Note: the PDK is modified. The flow below ran on ASAP7 with modified .lib files, in which the cells' delays, pin capacitances and power were randomly rescaled. The results are therefore not those of the original ASAP7. The other PDK files (.lef, .gds, wire RC) are unchanged.

`config.mk`:
```
export PLATFORM = asap7
export DESIGN_NAME = shift_arbiter
export DESIGN_NICKNAME = d
export VERILOG_FILES = /design/src/rtl/shift_arbiter.sv
export SDC_FILE = /design/constraint.sdc
export NUM_CORES = 1
export LEC_CHECK = 0
export BC_NLDM_LIB_FILES = /design/modified/asap7sc7p5t_AO_RVT_FF_nldm_211120.lib /design/modified/asap7sc7p5t_INVBUF_RVT_FF_nldm_220122.lib /design/modified/asap7sc7p5t_OA_RVT_FF_nldm_211120.lib /design/modified/asap7sc7p5t_SIMPLE_RVT_FF_nldm_211120.lib /design/modified/asap7sc7p5t_SEQ_RVT_FF_nldm_220123.lib
export BUFFER_PORTS_ARGS = -buffer_cell BUFx2_ASAP7_75t_R
export CORE_UTILIZATION = 25
export CORNER = BC
export CTS_CLUSTER_SIZE = 10
export DETAILED_ROUTE_END_ITERATION = 10
export HOLD_SLACK_MARGIN = 5.0
export PLACE_DENSITY = 0.53
export SETUP_SLACK_MARGIN = 30.0
export SLEW_MARGIN = 10
export SYNTH_ARGS = -nofsm -noshare
export SYNTH_HDL_FRONTEND = slang
export SYNTH_HIERARCHICAL = 1
export SYNTH_MINIMUM_KEEP_SIZE = 0
export SYNTH_SLANG_ARGS = --single-unit
```
`constraint.sdc`:
```
# times in ps, capacitances in fF
create_clock -name clock -period 700 [get_ports clock]
set_input_delay 35 -clock clock [delete_from_list [all_inputs] [get_ports clock]]
set_output_delay 35 -clock clock [all_outputs]
set_load 10 [all_outputs]
```
`src/rtl/shift_arbiter.sv`:
```
`default_nettype none
// ============================================================================
//  Module   : shift_arbiter
//  Purpose  : Round-robin sharing of one 32-bit left shifter by two
//             requesters, with a registered result and per-requester responses.
//  Revision : 1.0
// ============================================================================
module shift_arbiter #(
    parameter int DATA_W  = 32,
    parameter int SHAMT_W = 5
) (
    input  logic               clock,
    input  logic               reset_n,
    input  logic               req0_valid,
    output logic               req0_ready,
    input  logic [DATA_W-1:0]  req0_data,
    input  logic [SHAMT_W-1:0] req0_shamt,
    input  logic               req1_valid,
    output logic               req1_ready,
    input  logic [DATA_W-1:0]  req1_data,
    input  logic [SHAMT_W-1:0] req1_shamt,
    output logic               resp0_valid,
    input  logic               resp0_ready,
    output logic [DATA_W-1:0]  resp0_data,
    output logic               resp1_valid,
    input  logic               resp1_ready,
    output logic [DATA_W-1:0]  resp1_data,
    output logic               busy,
    output logic               grant_id
);

    typedef enum logic [1:0] {
        IDLE  = 2'd0,
        SHIFT = 2'd1,
        HOLD  = 2'd2
    } state_t;

    state_t               r_state;
    state_t               w_state_nxt;
    logic                 r_last_grant;
    logic                 r_owner;
    logic [DATA_W-1:0]    r_opa;
    logic [SHAMT_W-1:0]   r_shamt;
    logic [DATA_W-1:0]    r_result;
    logic [DATA_W-1:0]    w_shifted;
    logic                 w_any;
    logic                 w_win;
    logic                 w_accept;
    logic                 w_idle;
    logic                 w_hold;

    assign w_any  = req0_valid | req1_valid;
    // Under contention the requester that did not win last time goes next.
    assign w_win  = (req0_valid & req1_valid) ? ~r_last_grant : req1_valid;
    assign w_idle = (r_state == IDLE);
    assign w_hold = (r_state == HOLD);

    always_comb begin
        w_state_nxt = r_state;
        w_accept    = 1'b0;
        case (r_state)
            IDLE: begin
                if (w_any) begin
                    w_accept    = 1'b1;
                    w_state_nxt = SHIFT;
                end
            end
            SHIFT: w_state_nxt = HOLD;
            HOLD: begin
                if (r_owner ? resp1_ready : resp0_ready) begin
                    w_state_nxt = IDLE;
                end
            end
            default: w_state_nxt = IDLE;
        endcase
    end

    always_ff @(posedge clock or negedge reset_n) begin
        if (!reset_n) begin
            r_state <= IDLE;
        end else begin
            r_state <= w_state_nxt;
        end
    end

    always_ff @(posedge clock or negedge reset_n) begin
        if (!reset_n) begin
            r_last_grant <= 1'b1;
            r_owner      <= 1'b0;
            r_opa        <= '0;
            r_shamt      <= '0;
            r_result     <= '0;
        end else begin
            if (w_accept) begin
                r_opa        <= w_win ? req1_data  : req0_data;
                r_shamt      <= w_win ? req1_shamt : req0_shamt;
                r_owner      <= w_win;
                r_last_grant <= w_win;
            end
            if (r_state == SHIFT) begin
                r_result <= w_shifted;
            end
        end
    end

    // The shifter only ever sees the latched operands.
    alu_SLL u_sll (
        .a     (r_opa),
        .shamt (r_shamt),
        .y     (w_shifted)
    );

    // Ready is gated by reset so nothing is offered while reset is held.
    assign req0_ready  = reset_n & w_idle & req0_valid & ~w_win;
    assign req1_ready  = reset_n & w_idle & req1_valid &  w_win;
    assign resp0_valid = w_hold & ~r_owner;
    assign resp1_valid = w_hold &  r_owner;
    assign resp0_data  = resp0_valid ? r_result : '0;
    assign resp1_data  = resp1_valid ? r_result : '0;
    assign busy        = ~w_idle;
    assign grant_id    = ~w_idle & r_owner;

endmodule

// ============================================================================
//  Module   : alu_SLL
//  Purpose  : 32-bit logical left shift, zero fill.
//  Revision : 1.0
// ============================================================================
module alu_SLL (
    input  logic [31:0] a,
    input  logic [4:0]  shamt,
    output logic [31:0] y
);
    assign y = a << shamt;
endmodule
`default_nettype wire

```
`asap7_excerpts/config.mk`:
```
# From asap7/config.mk (excerpt)
# The design's config.mk overrides what is set with ?=.
export DONT_USE_CELLS          = *x1p*_ASAP7* *xp*_ASAP7*
export DONT_USE_CELLS          += SDF* ICG*
export MIN_ROUTING_LAYER       ?= M2
export MIN_CLK_ROUTING_LAYER   ?= M4
export MAX_ROUTING_LAYER       ?= M7
```
`asap7_excerpts/tech.lef`:
```
# From asap7/lef/asap7_tech_1x_201209.lef (excerpt)
LAYER M1
  TYPE ROUTING ;
  DIRECTION VERTICAL ;
  PITCH 0.036 ;
  WIDTH 0.018 ;
END M1
LAYER M2
  TYPE ROUTING ;
  DIRECTION HORIZONTAL ;
  WIDTH 0.018 ;
  PITCH 0.045 0.036 ;
END M2
LAYER M3
  TYPE ROUTING ;
  DIRECTION VERTICAL ;
  PITCH 0.036 ;
  WIDTH 0.018 ;
END M3
LAYER M4
  TYPE ROUTING ;
  DIRECTION HORIZONTAL ;
  PITCH 0.048 ;
  WIDTH 0.024 ;
END M4
LAYER M5
  TYPE ROUTING ;
  DIRECTION VERTICAL ;
  PITCH 0.048 ;
  WIDTH 0.024 ;
END M5
LAYER M6
  TYPE ROUTING ;
  DIRECTION HORIZONTAL ;
  PITCH 0.064 ;
  WIDTH 0.032 ;
END M6
LAYER M7
  TYPE ROUTING ;
  DIRECTION VERTICAL ;
  PITCH 0.064 ;
  WIDTH 0.032 ;
  TYPE ROUTING ;
  DIRECTION VERTICAL ;
END M7
# From asap7/lef/asap7sc7p5t_28_R_1x_220121a.lef (excerpt)
SITE asap7sc7p5t
  CLASS CORE ;
  SIZE 0.054 BY 0.270 ;
END asap7sc7p5t
```
`asap7_excerpts/setRC.tcl`:
```
# From asap7/setRC.tcl (excerpt)
# Resistance in kohm and capacitance in fF, per um of wire. Final timing uses extracted values instead.
set_layer_rc -layer M2 -resistance 4.62311E-02 -capacitance 1.84542E-01
set_layer_rc -layer M3 -resistance 3.63251E-02 -capacitance 1.53955E-01
set_layer_rc -layer M4 -resistance 2.03083E-02 -capacitance 1.89434E-01
set_layer_rc -layer M5 -resistance 1.93005E-02 -capacitance 1.71593E-01
set_layer_rc -layer M6 -resistance 1.18619E-02 -capacitance 1.76146E-01
set_layer_rc -layer M7 -resistance 1.25311E-02 -capacitance 1.47030E-01
set_wire_rc -signal -resistance 3.23151E-02 -capacitance 1.73323E-01
set_wire_rc -clock -resistance 5.13971E-02 -capacitance 1.44549E-01
```
`asap7_excerpts/modified/cells.lib`:
```
/* modified .lib: these are not the original PDK's values */
/* Excerpt of the modified library that the flow read. Cells: for some kinds of gate, the type with
   the most total area after synthesis of the first run. Some cells of the worst setup path after
   layout of the first run are included. Some of that path's arcs have their delay table, with only
   the index points near the path's slews and loads. Of an arc's conditions, only those that set its
   delay on the path are kept. The other tables are samples, cut to their first index points. All
   files have the units and conditions of the first. Everything else is left out. */
/* /design/modified/asap7sc7p5t_AO_RVT_FF_nldm_211120.lib (modified) */
library (asap7sc7p5t_AO_RVT_FF_nldm_211120) {
  delay_model : table_lookup;
  capacitive_load_unit (1,ff);
  leakage_power_unit : "1pW";
  time_unit : "1ps";
  voltage_unit : "1V";
  nom_voltage : 0.77;
  lu_table_template (delay_template_7x7_x1) {
    variable_1 : input_net_transition;
    variable_2 : total_output_net_capacitance;
  }
  power_lut_template (power_template_7x7_x1) {
    variable_1 : input_transition_time;
    variable_2 : total_output_net_capacitance;
  }
  cell (AO21x1_ASAP7_75t_R) {
    area : 0.08748;
    leakage_power () {
      value : 37.7269;
    }
    pin (Y) {
      direction : output;
      function : "(A1 * A2) + (B)";
      internal_power () {
        related_pin : "B";
        when : "(!A1 * !A2)";
        rise_power (power_template_7x7_x1) {
          index_1 ("5, 10");
          index_2 ("0.72, 1.44, 2.88");
          values ( \
            "0.127054, 0.133031, 0.138215", \
            "0.120954, 0.125872, 0.131237" \
          );
        }
      }
    }
    pin (A1) {
      direction : input;
      capacitance : 0.79361;
      rise_capacitance : 0.79361;
      fall_capacitance : 0.782844;
    }
    pin (A2) {
      direction : input;
      capacitance : 0.811741;
      rise_capacitance : 0.811741;
      fall_capacitance : 0.811521;
    }
    pin (B) {
      direction : input;
      capacitance : 0.812113;
      rise_capacitance : 0.802327;
      fall_capacitance : 0.812113;
    }
  }
  cell (AO221x1_ASAP7_75t_R) {
    area : 0.1458;
    pin (Y) {
      direction : output;
      function : "(A1 * A2) + (B1 * B2) + (C)";
      timing () {
        related_pin : "C";
        timing_sense : positive_unate;
        timing_type : combinational;
        when : "(A1 * !A2 * B1 * !B2)";
        cell_fall (delay_template_7x7_x1) {
          index_1 ("10, 20");
          index_2 ("0.72, 1.44, 2.88");
          values ( \
            "19.0087, 21.2232, 24.8892", \
            "20.9548, 23.1631, 26.8349" \
          );
        }
      }
    }
    pin (A1) {
      direction : input;
      capacitance : 0.671229;
      rise_capacitance : 0.661606;
      fall_capacitance : 0.671229;
    }
    pin (A2) {
      direction : input;
      capacitance : 0.627471;
      rise_capacitance : 0.623831;
      fall_capacitance : 0.627471;
    }
    pin (B1) {
      direction : input;
      capacitance : 0.730157;
      rise_capacitance : 0.730139;
      fall_capacitance : 0.730157;
    }
    pin (B2) {
      direction : input;
      capacitance : 0.68811;
      rise_capacitance : 0.68811;
      fall_capacitance : 0.681614;
    }
    pin (C) {
      direction : input;
      capacitance : 0.684047;
      rise_capacitance : 0.674161;
      fall_capacitance : 0.684047;
    }
  }
}
/* /design/modified/asap7sc7p5t_INVBUF_RVT_FF_nldm_220122.lib (modified) */
library (asap7sc7p5t_INVBUF_RVT_FF_nldm_211120) {
  lu_table_template (delay_template_7x7_x1) {
    variable_1 : input_net_transition;
    variable_2 : total_output_net_capacitance;
  }
  cell (BUFx2_ASAP7_75t_R) {
    area : 0.0729;
    leakage_power () {
      value : 46.9684;
    }
    pin (Y) {
      direction : output;
      function : "A";
      timing () {
        related_pin : "A";
        timing_sense : positive_unate;
        timing_type : combinational;
        cell_rise (delay_template_7x7_x1) {
          index_1 ("5, 10, 20");
          index_2 ("1.44, 2.88, 5.76");
          values ( \
            "13.603, 16.0545, 20.4017", \
            "15.2375, 17.6828, 22.0326", \
            "18.1342, 20.5642, 24.903" \
          );
        }
      }
    }
    pin (A) {
      direction : input;
      capacitance : 0.582812;
      rise_capacitance : 0.582812;
      fall_capacitance : 0.582473;
    }
  }
  cell (INVx1_ASAP7_75t_R) {
    area : 0.04374;
    leakage_power () {
      value : 17.9389;
    }
    pin (Y) {
      direction : output;
      function : "!A";
      timing () {
        related_pin : "A";
        timing_sense : negative_unate;
        timing_type : combinational;
        cell_rise (delay_template_7x7_x1) {
          index_1 ("5, 10, 20");
          index_2 ("11.52, 23.04");
          values ( \
            "50.7526, 96.3528", \
            "53.2569, 98.7256", \
            "58.4547, 103.817" \
          );
        }
      }
    }
    pin (A) {
      direction : input;
      capacitance : 0.670042;
      rise_capacitance : 0.670004;
      fall_capacitance : 0.670042;
    }
  }
}
/* /design/modified/asap7sc7p5t_OA_RVT_FF_nldm_211120.lib (modified) */
library (asap7sc7p5t_OA_RVT_FF_nldm_211120) {
  lu_table_template (delay_template_7x7_x1) {
    variable_1 : input_net_transition;
    variable_2 : total_output_net_capacitance;
  }
  cell (OA211x2_ASAP7_75t_R) {
    area : 0.11664;
    pin (Y) {
      direction : output;
      function : "(A1 * B * C) + (A2 * B * C)";
      timing () {
        related_pin : "C";
        timing_sense : positive_unate;
        timing_type : combinational;
        when : "(A1 * A2 * B)";
        cell_fall (delay_template_7x7_x1) {
          index_1 ("40, 80, 160");
          index_2 ("1.44, 2.88");
          values ( \
            "58.1785, 62.5362", \
            "76.1465, 80.7829", \
            "102.231, 107.331" \
          );
        }
      }
    }
    pin (A1) {
      direction : input;
      capacitance : 0.568224;
      rise_capacitance : 0.563471;
      fall_capacitance : 0.568224;
    }
    pin (A2) {
      direction : input;
      capacitance : 0.59894;
      rise_capacitance : 0.59857;
      fall_capacitance : 0.59894;
    }
    pin (B) {
      direction : input;
      capacitance : 0.458868;
      rise_capacitance : 0.458868;
      fall_capacitance : 0.451806;
    }
    pin (C) {
      direction : input;
      capacitance : 0.469624;
      rise_capacitance : 0.469624;
      fall_capacitance : 0.461099;
    }
  }
  cell (OA22x2_ASAP7_75t_R) {
    area : 0.1458;
    leakage_power () {
      value : 48.8547;
    }
    pin (Y) {
      direction : output;
      function : "(A1 * B1) + (A1 * B2) + (A2 * B1) + (A2 * B2)";
    }
    pin (A1) {
      direction : input;
      capacitance : 0.641355;
      rise_capacitance : 0.633327;
      fall_capacitance : 0.641355;
    }
    pin (A2) {
      direction : input;
      capacitance : 0.682071;
      rise_capacitance : 0.681752;
      fall_capacitance : 0.682071;
    }
    pin (B1) {
      direction : input;
      capacitance : 0.591363;
      rise_capacitance : 0.591363;
      fall_capacitance : 0.591001;
    }
    pin (B2) {
      direction : input;
      capacitance : 0.649116;
      rise_capacitance : 0.649116;
      fall_capacitance : 0.642202;
    }
  }
}
/* /design/modified/asap7sc7p5t_SIMPLE_RVT_FF_nldm_211120.lib (modified) */
library (asap7sc7p5t_SIMPLE_RVT_FF_nldm_250407) {
  lu_table_template (delay_template_7x7) {
    variable_1 : input_net_transition;
    variable_2 : total_output_net_capacitance;
  }
  power_lut_template (power_template_7x7) {
    variable_1 : input_transition_time;
    variable_2 : total_output_net_capacitance;
  }
  cell (AND2x2_ASAP7_75t_R) {
    area : 0.08748;
    cell_leakage_power : 33.8141;
    leakage_power () {
      value : 33.8141;
    }
    pin (Y) {
      direction : output;
      function : "(A * B)";
      timing () {
        related_pin : "B";
        timing_sense : positive_unate;
        timing_type : combinational;
        cell_fall (delay_template_7x7) {
          index_1 ("80, 160");
          index_2 ("5.76, 11.52");
          values ( \
            "58.5796, 69.8497", \
            "74.8983, 86.5075" \
          );
        }
      }
    }
    pin (A) {
      direction : input;
      capacitance : 0.508974;
      rise_capacitance : 0.508974;
      fall_capacitance : 0.498812;
    }
    pin (B) {
      direction : input;
      capacitance : 0.51931;
      rise_capacitance : 0.518525;
      fall_capacitance : 0.51931;
    }
  }
  cell (NAND2x1_ASAP7_75t_R) {
    area : 0.08748;
    cell_leakage_power : 32.8603;
    leakage_power () {
      value : 32.8603;
    }
    pin (Y) {
      direction : output;
      function : "(!A) + (!B)";
      timing () {
        related_pin : "A";
        timing_sense : negative_unate;
        timing_type : combinational;
        cell_rise (delay_template_7x7) {
          index_1 ("5, 10, 20");
          index_2 ("0.72, 1.44");
          values ( \
            "10.7794, 13.5625", \
            "13.0576, 15.8574", \
            "17.0891, 20.4204" \
          );
        }
      }
    }
    pin (A) {
      direction : input;
      capacitance : 1.06819;
      rise_capacitance : 1.06819;
      fall_capacitance : 1.03486;
    }
    pin (B) {
      direction : input;
      capacitance : 1.06974;
      rise_capacitance : 1.06815;
      fall_capacitance : 1.06974;
    }
  }
  cell (NOR2x1_ASAP7_75t_R) {
    area : 0.08748;
    cell_leakage_power : 17.8904;
    leakage_power () {
      value : 17.8904;
    }
    pin (Y) {
      direction : output;
      function : "(!A * !B)";
      timing () {
        related_pin : "B";
        timing_sense : negative_unate;
        timing_type : combinational;
        cell_fall (delay_template_7x7) {
          index_1 ("160, 320");
          index_2 ("2.88, 5.76");
          values ( \
            "48.3539, 69.7391", \
            "63.1316, 91.3893" \
          );
        }
      }
      internal_power () {
        related_pin : "B";
        rise_power (power_template_7x7) {
          index_1 ("5, 10");
          index_2 ("0.72, 1.44, 2.88");
          values ( \
            "0.81006, 0.828781, 0.843837", \
            "0.789246, 0.804771, 0.82523" \
          );
        }
      }
    }
    pin (A) {
      direction : input;
      capacitance : 1.07855;
      rise_capacitance : 1.04222;
      fall_capacitance : 1.07855;
    }
    pin (B) {
      direction : input;
      capacitance : 1.09315;
      rise_capacitance : 1.09315;
      fall_capacitance : 1.09121;
    }
  }
  cell (OR3x1_ASAP7_75t_R) {
    area : 0.08748;
    cell_leakage_power : 51.6928;
    leakage_power () {
      value : 51.6928;
    }
    pin (Y) {
      direction : output;
      function : "(A) + (B) + (C)";
      timing () {
        related_pin : "C";
        timing_sense : positive_unate;
        timing_type : combinational;
        cell_fall (delay_template_7x7) {
          index_1 ("5, 10");
          index_2 ("0.72, 1.44, 2.88");
          values ( \
            "18.3657, 20.7531, 24.7143", \
            "19.1882, 21.5747, 25.5348" \
          );
        }
      }
    }
    pin (A) {
      direction : input;
      capacitance : 0.823656;
      rise_capacitance : 0.823656;
      fall_capacitance : 0.822108;
    }
    pin (B) {
      direction : input;
      capacitance : 0.772616;
      rise_capacitance : 0.75784;
      fall_capacitance : 0.772616;
    }
    pin (C) {
      direction : input;
      capacitance : 0.814298;
      rise_capacitance : 0.797785;
      fall_capacitance : 0.814298;
    }
  }
  cell (TIEHIx1_ASAP7_75t_R) {
    area : 0.04374;
    cell_leakage_power : 0.518908;
    leakage_power () {
      value : 0.518908;
    }
    pin (H) {
      direction : output;
      function : "1";
    }
  }
}
/* /design/modified/asap7sc7p5t_SEQ_RVT_FF_nldm_220123.lib (modified) */
library (asap7sc7p5t_SEQ_RVT_FF_nldm_220123) {
  lu_table_template (delay_template_7x7) {
    variable_1 : input_net_transition;
    variable_2 : total_output_net_capacitance;
  }
  power_lut_template (passive_power_template_7x1) {
    variable_1 : input_transition_time;
  }
  cell (DFFASRHQNx1_ASAP7_75t_R) {
    area : 0.37908;
    leakage_power () {
      value : 108.682;
    }
    pin (QN) {
      direction : output;
      function : "IQN";
      timing () {
        related_pin : "CLK";
        timing_sense : non_unate;
        timing_type : rising_edge;
        cell_fall (delay_template_7x7) {
          index_1 ("5, 10, 20, 40");
          index_2 ("0.72, 1.44");
          values ( \
            "32.5049, 35.9922", \
            "33.8686, 37.3603", \
            "36.3626, 39.8488", \
            "40.0561, 43.5394" \
          );
        }
      }
    }
    pin (CLK) {
      direction : input;
      capacitance : 0.417616;
      rise_capacitance : 0.417616;
      fall_capacitance : 0.417455;
      internal_power () {
        when : "(!D * !RESETN * !SETN * !QN)";
        rise_power (passive_power_template_7x1) {
          index_1 ("5, 10, 20");
          values ( \
            "0.25422, 0.250542, 0.246979" \
          );
        }
      }
    }
    pin (D) {
      direction : input;
      capacitance : 0.517446;
      rise_capacitance : 0.517446;
      fall_capacitance : 0.515024;
    }
    pin (RESETN) {
      direction : input;
      capacitance : 0.666414;
      rise_capacitance : 0.666414;
      fall_capacitance : 0.664251;
    }
    pin (SETN) {
      direction : input;
      capacitance : 0.966502;
      rise_capacitance : 0.964551;
      fall_capacitance : 0.966502;
    }
    ff (IQN,IQNN) {
      clear : "!SETN";
      clocked_on : "CLK";
      next_state : "!D";
      preset : "!RESETN";
    }
  }
}
```
Results with the modified .lib:
==> Yosys cells after proc, flatten, opt, wreduce, memory -nomap -nowiden <==
Index checks and enable logic that the tools add are counted.
{ "classes": {"bitwise": 14, "eq_ne": 4, "mux": 11, "shift": 1, "reduce_logical": 2} }
{ "op_table": {"columns": ["op", "count"], "rows": [
  ["$mux W32", 3],
  ["$shl A32 B5 Y32", 1],
  ["$and A1 B1 Y1", 9],
  ["$pmux W2 S3", 1],
  ["$mux W5", 1],
  ["$mux W1", 4],
  ["$mux W2", 2],
  ["$not A1 Y1", 4],
  ["$eq A2 B1 Y1 const B", 1],
  ["$eq A2 B2 Y1 const B", 1],
  ["$logic_not A2 Y1", 1],
  ["$ne A2 B1 Y1 const B", 1],
  ["$ne A2 B2 Y1 const B", 1],
  ["$reduce_and A2 Y1", 1],
  ["$or A1 B1 Y1", 1]
]} }
{ "word_totals": {"input_bits": 80, "wordCells": 38, "ff_bits": 73, "out_inout_bits": 70} }

==> Longest topological paths before layout <==
Gate-level depths: netlist of the first run.
{ "depth": {"word_depth": 4, "mapped_depth": 10, "mapped_depth_nobuf": 8} }

==> Modules after synthesis <==
The synthesis of the first run kept the hierarchy.
{ "by_module_without_submodules": {"columns": ["module", "area_each_um2", "seq_area_each_um2", "n_inst", "cells_per_inst"], "rows": [
  ["shift_arbiter", 57.008, 27.673, 1, 404],
  ["alu_SLL", 29.087, 0.000, 1, 278]
]} }

==> Worst setup path before layout of the first run <==
No wires, ideal clock.
{ "synth_timing": {"kind": "register to register", "startpoint": "register r_shamt[2]", "endpoint": "register r_result[25]", "t_required_ps": 687.0, "n_path_buf": 1, "arrival_time_ps": 231.7, "setup_ps": 13.0, "path_slack_ps": 455.3, "path_stages_with_launch": 10, "synth_period_minus_slack_ps": 244.7, "cell_sequence": "DFFASRHQNx1 > INVx1 > INVx4 > AND2x2 > BUFx3 > AO22x1 > OA21x2 > AOI21x1 > AO221x1 > AO21x1"} }
{ "synth_between": {"elab_chain_len": 1} }
{ "synth_lines": {"columns": ["element", "line", "text"], "rows": [
  ["from (decl)", "43", "logic [SHAMT_W-1:0] r_shamt;"],
  ["from (signal assigned)", "96", "r_shamt <= w_win ? req1_shamt : req0_shamt;"],
  ["$shl A32 B5 Y32", "135", "assign y = a << shamt;"],
  ["named net w_shifted[25]", "45", "logic [DATA_W-1:0] w_shifted;"],
  ["to (signal assigned)", "101", "r_result <= w_shifted;"],
  ["to (decl)", "44", "logic [DATA_W-1:0] r_result;"]
]} }
The timed path passes the listed nets, and every way through them passes these cells.
A chain may end at the register's enable or synchronous reset.

==> Worst setup path in the final report of the first run <==
{ "layout_timing": {"startpoint": "register r_shamt[4]", "endpoint": "register r_result[28]"} }
The elaborated chain is that of the path after synthesis.

==> Use of the excerpt's cells after synthesis of the first run <==
{ "synth_cells_by_type": {"columns": ["cell", "count", "area_um2"], "rows": [
  ["DFFASRHQNx1", 73, 27.673],
  ["NOR2x1", 112, 9.798],
  ["AO21x1", 89, 7.786],
  ["AND2x2", 76, 6.648],
  ["OA22x2", 37, 5.395],
  ["INVx1", 61, 2.668],
  ["BUFx2", 33, 2.406],
  ["AO221x1", 11, 1.604],
  ["NAND2x1", 18, 1.575],
  ["OA211x2", 13, 1.516],
  ["OR3x1", 7, 0.612],
  ["TIEHIx1", 1, 0.044],
  ["types not in the excerpt (26)", 151, 18.371],
  ["total", 682, 86.095]
]} }

==> Worst setup path after layout of the first run, arc by arc <==
Extracted parasitics: loads include the wires, and delays are computed at the effective capacitance, not at the whole load.
{ "layout_path_start": {"kind": "register to register", "launch_clk_at_ps": 50.6} }
{ "layout_arcs": {"columns": ["cell", "pins", "edges", "input_wire_delay_ps", "input_transition_ps", "fanout", "output_load_fF", "cell_delay_ps", "t_out_ps"], "rows": [
  ["DFFASRHQNx1", "CLK->QN", "rise->fall", 0.0, 17.3, 1, 0.68, 35.5, 86.1],
  ["INVx1", "A->Y", "fall->rise", 0.0, 12.3, 18, 19.45, 83.8, 169.9],
  ["NOR2x1", "B->Y", "rise->fall", 4.8, 187.0, 7, 4.23, 61.3, 236.0],
  ["AND2x2", "B->Y", "fall->fall", 0.1, 81.9, 12, 9.67, 66.2, 302.3],
  ["OA211x2", "C->Y", "fall->fall", 1.0, 47.3, 1, 0.84, 59.6, 362.9],
  ["AO221x1", "C->Y", "fall->fall", 0.0, 15.0, 1, 0.88, 20.4, 383.4],
  ["OR3x1", "C->Y", "fall->fall", 0.1, 8.7, 1, 0.90, 19.6, 403.0],
  ["AO21x1", "A1->Y", "fall->fall", 0.1, 8.8, 1, 0.67, 13.1, 416.1]
]} }
{ "layout_path_end": {"arrival_time_ps": 416.2, "t_required_ps": 746.0, "path_slack_ps": 329.8} }

Results with the modified .lib:
==> flow_summary.toml, run 1 <==
[cts]
ctsLongestPathBuffers = 2
insertion_delay_ps = 52
clk_pin_slew_worst_paths_ps = 17
postCtsResizedCells = 0
htreeDepth = 3
postCtsSetupBuffers = 0
cts_tree = "built"
cts_root_buf = "BUFx4"
cts.sinks = 73
numCtsBuffers = 9

[pwr]
power.share.clock = 0.064
p_int_uw = 668
vdd_ir_drop_max_uv = 2570
p_comb_frac = 0.760
p_sw_frac = 0.528
p_leak_nw = 22.9
pwr-share-seq = 0.176
switching_power_uw = 747
powerDensity_nw_per_um2 = 14000

[cells_and_area]
final_area_sq_um = 101
drive_gt1_frac = 0.385
final_common_cell = "BUFx2"
diodes = 0
syn_to_final_growth_pct = 17.5
post-route-util = 0.297
layout_common_cells = "BUFx2 (155), NOR2x1 (112), AO21x1 (89)"
fillers = 1696
nets = 947

[die]
boundaryPins = 150
die_y_um = 20.6
start_util = 0.253
fp.dieW_um = 20.6
floorplan.rows = 68
die_area_sq_um = 423
core_area_sq_um = 340

[drt]
wl_m4_um = 182
wl_m3_um = 945
post_drt_wl_per_cell_um = 2.19
vias = 6590
ant_nets = 0
routed_wl_um = 2210
first_pass_iters = 4
drt_iter0_markers = 143
vias_per_cell = 6.54
drc = 0
m2Wirelength_um = 1010

[synth]
yosysTopAreaCellShare = 0.321
synth_warnings = 33
post_synth.cell_area_avg_sq_um = 0.126
syn_area_sq_um = 86.1
yosysUniqueCellTypes = 38
synth-seq-cells = 73
dominantRegCellSynth = "DFFASRHQNx1"
syn_inst = 682
yosysTopAreaCell = "DFFASRHQNx1"
netlist_top_cells_area = "DFFASRHQNx1 (32%), NOR2x1 (11%), AO21x1 (9.0%), AND2x2 (7.7%), OA22x2 (6.3%)"
synthArstFlopShare = 1.00
yosysSeqAreaShare = 0.321

[sta]
min_period_ps = 370
rsz0062_at_grt = "no"
finalHoldViolCount = 0
tightest_slew_ps = 205
tns_ps = 0
relSlewSlack = 0.361
period_share = 0.529
slew_viol_final = 0
hold_ws_ps = 15.9
finClkSkew_ps = 3.76
setup_viol_count_final = 0
max_freq_ghz = 2.70

[critical_path]
worstSetupPathDepth = 7
path_class = "flip-flop to flip-flop"
path_buf_inv = 1
crit_arrival_ps = 416
critPathLaunch = "r_shamt[4]"
path_cells = "INVx1 -> NOR2x1 -> AND2x2 -> OA211x2 -> AO221x1 -> OR3x1 -> AO21x1"
cp_max_fo = 18
timing.rr.end = "r_result[28]"
rr_worst_depth = 7
crit_slowest_cell = "INVx1"
crit_path_end = "r_result[28]"
regToRegSetupSlack_ps = 330
required_ps = 746
critPathMaxStageDelay_ps = 84
r2r-start = "r_shamt[4]"
cp-end-kind = "flip-flop"
start_kind = "flip-flop"
crit_family = "simple AND/OR/NAND/NOR gates"

[placement]
gp_congestion = 0.567
post-dp-hpwl_um = 1670
portBuffers = 149
placed_area_sq_um = 99.6

[worst_hold_path]
min_path_type = "primary input to flip-flop"

[outcome]
status = "finished clean"

[run]
cap_violations = 0

[grt]
grt-ovfl-total = 0
grt_max_degree = 66
grt_first_pass_wirelength_um = 3390
first_global_vias = 6096
track_usage = 0.0632
==> synthesized netlist by cell type, types with 2 or more instances <==
library cell  count
AND2x2           76
AND3x1            9
AO21x1           89
AO221x1          11
AO222x2           2
AO22x1           32
AOI211x1          5
AOI21x1          27
AOI221x1          5
BUFx2            33
BUFx3            12
BUFx4f            3
BUFx6f            8
DFFASRHQNx1      73
INVx1            61
INVx3             2
NAND2x1          18
NOR2x1          112
OA211x2          13
OA21x2           19
OA22x2           37
OAI21x1           6
OAI22x1           3
OR2x2             6
OR3x1             7
==> worst min path at each step <==
stage           startpoint            to  slack [ps]  cells past startpoint
6_report       resp0_ready    r_state[1]          16                      4
5_1_grt        resp0_ready    r_state[1]          14                      4
4_1_cts        resp0_ready    r_state[1]          14                      4
3_5_place_dp       reset_n      r_opa[3]          44                      1
3_3_place_gp       reset_n      r_opa[3]          44                      1
2_1_floorplan      reset_n  r_last_grant          12                      0
==> registers in the layout, indices dropped and copies added, names as in the netlist <==
signal and count:
r_state 2, r_shamt 5, r_result 32, r_last_grant 1, r_owner 1, r_opa 32
==> cells by family (layout without fill, tap and decap cells) <==
kind of cell	Yosys count	after routing	synth area share
buf+inv	122	240	0.0952
flops	73	73	0.321
other cells	1	73	0.000508
compound gates	253	253	0.343
simple gates	233	233	0.239
==> routing by layer <==
| layer | vias up | part of all wire | track usage |
|---|---|---|---|
| M7 | - | 0 | 0 |
| M6 | 0 | 0 | 0 |
| M5 | 0 | 0.030 | 0.0178 |
| M4 | 70 | 0.083 | 0.0212 |
| M3 | 361 | 0.43 | 0.110 |
| M2 | 3529 | 0.46 | 0.161 |
| M1 | 2630 | - | - |
==> power by group through the flow <==
stage / clock (mW) / sequential [mW] / combinational, mW
after CTS: 0.0931 / 0.250 / 1.08
after detailed placement: 0 / 0.254 / 1.08
final: 0.0908 / 0.249 / 1.07
after global placement: 0 / 0.254 / 1.08
after global routing: 0.0975 / 0.254 / 1.13
after floorplan: 0 / 0.243 / 0.987
==> worst register-to-register path, stage by stage, from the launching register on <==
cell and delay, ps:
DFFASRHQNx1 36, INVx1 84, NOR2x1 66, AND2x2 66, OA211x2 61, AO221x1 21, OR3x1 20, AO21x1 13
==> repair_timing <==
item / 4_1_cts / 5_1_grt
endpoints found under the setup margin: 0 / 0
hold endpoints to repair: 11 / 0
hold buffers: 3 / 0
==> per-stage QoR <==
step | setup WS, ps | total power, mW | std cells
finish | 330 | 1.41 | 1008
global route | 318 | 1.48 | 1008
CTS | 334 | 1.42 | 1008
detailed placement | 337 | 1.33 | 989
global placement | 342 | 1.33 | 989
floorplan | 455 | 1.23 | 754
==> cell type report <==
| cell class | instances | area, sq um | share of cell area |
|---|---|---|---|
| Multi-Input combinational cell | 486 | 50.3 | 0.497 |
| Sequential cell | 73 | 27.7 | 0.274 |
| Clock inverter | 4 | 0.233 | 0.00231 |
| Tap cell | 136 | 3.97 | 0.0392 |
| Inverter | 65 | 2.96 | 0.0293 |
| Timing Repair Buffer | 159 | 11.7 | 0.116 |
| Clock buffer | 12 | 1.14 | 0.0112 |
| Tie cell | 73 | 3.19 | 0.0316 |
(Power assumes the default switching activity.)
==> inputs of run 2 (changes only) <==
Settings changed: PLACE_DENSITY 0.53 to 0.54.
Clock period 700 ps to 340 ps, I/O delays scaled along.
Results with the modified .lib:
==> flow_summary.toml, run 2 (synthesis results as in run 1) <==
[critical_path]
start_kind = "flip-flop"
critPathMaxStageDelay_ps = 56
cp_max_fo = 13
crit_slowest_cell = "AND2x2"
cp-end-kind = "flip-flop"
crit_arrival_ps = 325
required_ps = 378
path_cells = "INVx1 -> INVx3 -> AND2x2 -> AO22x1 -> AOI221x1 -> AND3x1 -> OR3x1 -> AO21x1"
path_class = "flip-flop to flip-flop"

[cells_and_area]
layout_common_cells = "BUFx2 (192), NOR2x1 (112), AO21x1 (89)"
fin_cells = 1065
diodes = 0
syn_to_final_growth_pct = 23.5
nets = 1004
final_area_sq_um = 106
drive_gt1_frac = 0.423
final_common_cell = "BUFx2"
top_regs = "r_opa: 32 flops, r_result: 32 flops, r_shamt: 5 flops"
post-route-util = 0.313
fillers = 1696

[die]
floorplan.rows = 68
fp.dieW_um = 20.6
start_util = 0.253
die_y_um = 20.6
core_area_sq_um = 340
boundaryPins = 150
die_area_sq_um = 423

[placement]
placed_area_sq_um = 101
post-dp-hpwl_um = 1770
gp_congestion = 0.604
pre_cts_slack_ps = 58.8
dp_cells = 1003
portBuffers = 149

[cts]
ctsLongestPathBuffers = 2
cts.sinks = 73
clk_pin_slew_worst_paths_ps = 18
cts_tree = "built"
postCtsResizedCells = 0
insertion_delay_ps = 51
htreeDepth = 3
numCtsBuffers = 9
cts_root_buf = "BUFx4"

[drt]
wl_m3_um = 1010
m2Wirelength_um = 1010
routed_wl_um = 2280
wl_m4_um = 189
first_pass_iters = 4
ant_nets = 0
post_drt_wl_per_cell_um = 2.14
vias_per_cell = 6.56
drc = 0
drt_iter0_markers = 205
vias = 6991

[pwr]
total_power_mw = 3.02
pwr-share-seq = 0.170
switching_power_mw = 1.57
p_leak_nw = 25.1
vdd_ir_drop_max_uv = 5210
powerDensity_nw_per_um2 = 28400
p_sw_frac = 0.519
p_comb_frac = 0.756
p_int_mw = 1.45
power.share.clock = 0.074

[outcome]
status = "finished clean"

[sta]
hold_ws_ps = 8.80
finClkSkew_ps = 3.33
relSlewSlack = 0.523
tns_ps = 0
setup_viol_count_final = 0
min_period_ps = 287
rsz0062_at_grt = "no"
period_share = 0.844
finalHoldViolCount = 0
setup_slack_ps = 53.2
tightest_slew_ps = 153
max_freq_ghz = 3.49
slew_viol_final = 0

[worst_hold_path]
min_path_type = "primary input to flip-flop"

[grt]
grt_max_degree = 63
first_global_vias = 6271
grt-ovfl-total = 0
grt_first_pass_wirelength_um = 3530
track_usage = 0.0653

[run]
cap_violations = 0
-- run 2: changes by cell type in the layout (fill, tap and decap cells not counted) --
cell    previous run  this run
BUFx3              7        20
INVx3              2         3
BUFx6f             0         6
BUFx8              0         3
BUFx2            155       192
INVx2              5         2
-- run 2: layer usage --
layer | up-vias | share of wire | global-route usage
M5 | 0 | 0.029 | 0.0167
M3 | 388 | 0.44 | 0.118
M6 | 0 | 0 | 0
M2 | 3783 | 0.44 | 0.166
M1 | 2744 | - | -
M4 | 76 | 0.083 | 0.0197
M7 | - | 0 | 0
-- run 2: layout make-up --
type	instances	area, sq um	area share
repair buffers	216	16.5	0.155
inverters	65	2.96	0.0278
clock inverters	2	0.131	0.00123
tie cells	73	3.19	0.0300
multi-input cells	486	50.3	0.473
clock buffers	14	1.59	0.0150
well taps	136	3.97	0.0373
flip-flops and latches	73	27.7	0.260
-- run 2: critical path, delay by kind of cell (launching register included) --
family / cells / cell delay (ps)
buffers and inverters: 2 / 70
AO/OA/AOI/OAI: 3 / 59
flip-flops: 1 / 36
AND/OR/NAND/NOR: 3 / 104
-- run 2: what timing repair did --
item                                    4_1_cts  5_1_grt
endpoints found under the setup margin        0        6
hold buffers                                 41        0
setup buffers                                 0        5
hold endpoints to repair                     48        0
-- run 2: worst paths after layout --
| check | start | end | slack (ps) | cells after the start |
|---|---|---|---|---|
| worst max-delay path | r_shamt[0] | r_result[31] | 53 | 8 |
| worst max register to register | r_shamt[0] | r_result[31] | 53 | 8 |
| min in group asynchronous | reset_n | r_opa[3] | 15 | 4 |
| worst min register to register | r_state[0] | r_last_grant | 46 | 1 |
| max in group asynchronous | reset_n | r_result[27] | 272 | 4 |
| worst min-delay path | req1_shamt[4] | r_shamt[4] | 9 | 3 |
-- run 2: power by group through the flow --
stage               clock network [mW]  logic, mW  registers, mW
global route                     0.239       2.39          0.523
detailed placement                   0       2.26          0.522
CTS                              0.229       2.28          0.515
finish                           0.224       2.28          0.512
global placement                     0       2.26          0.521
floorplan                            0       2.03          0.501
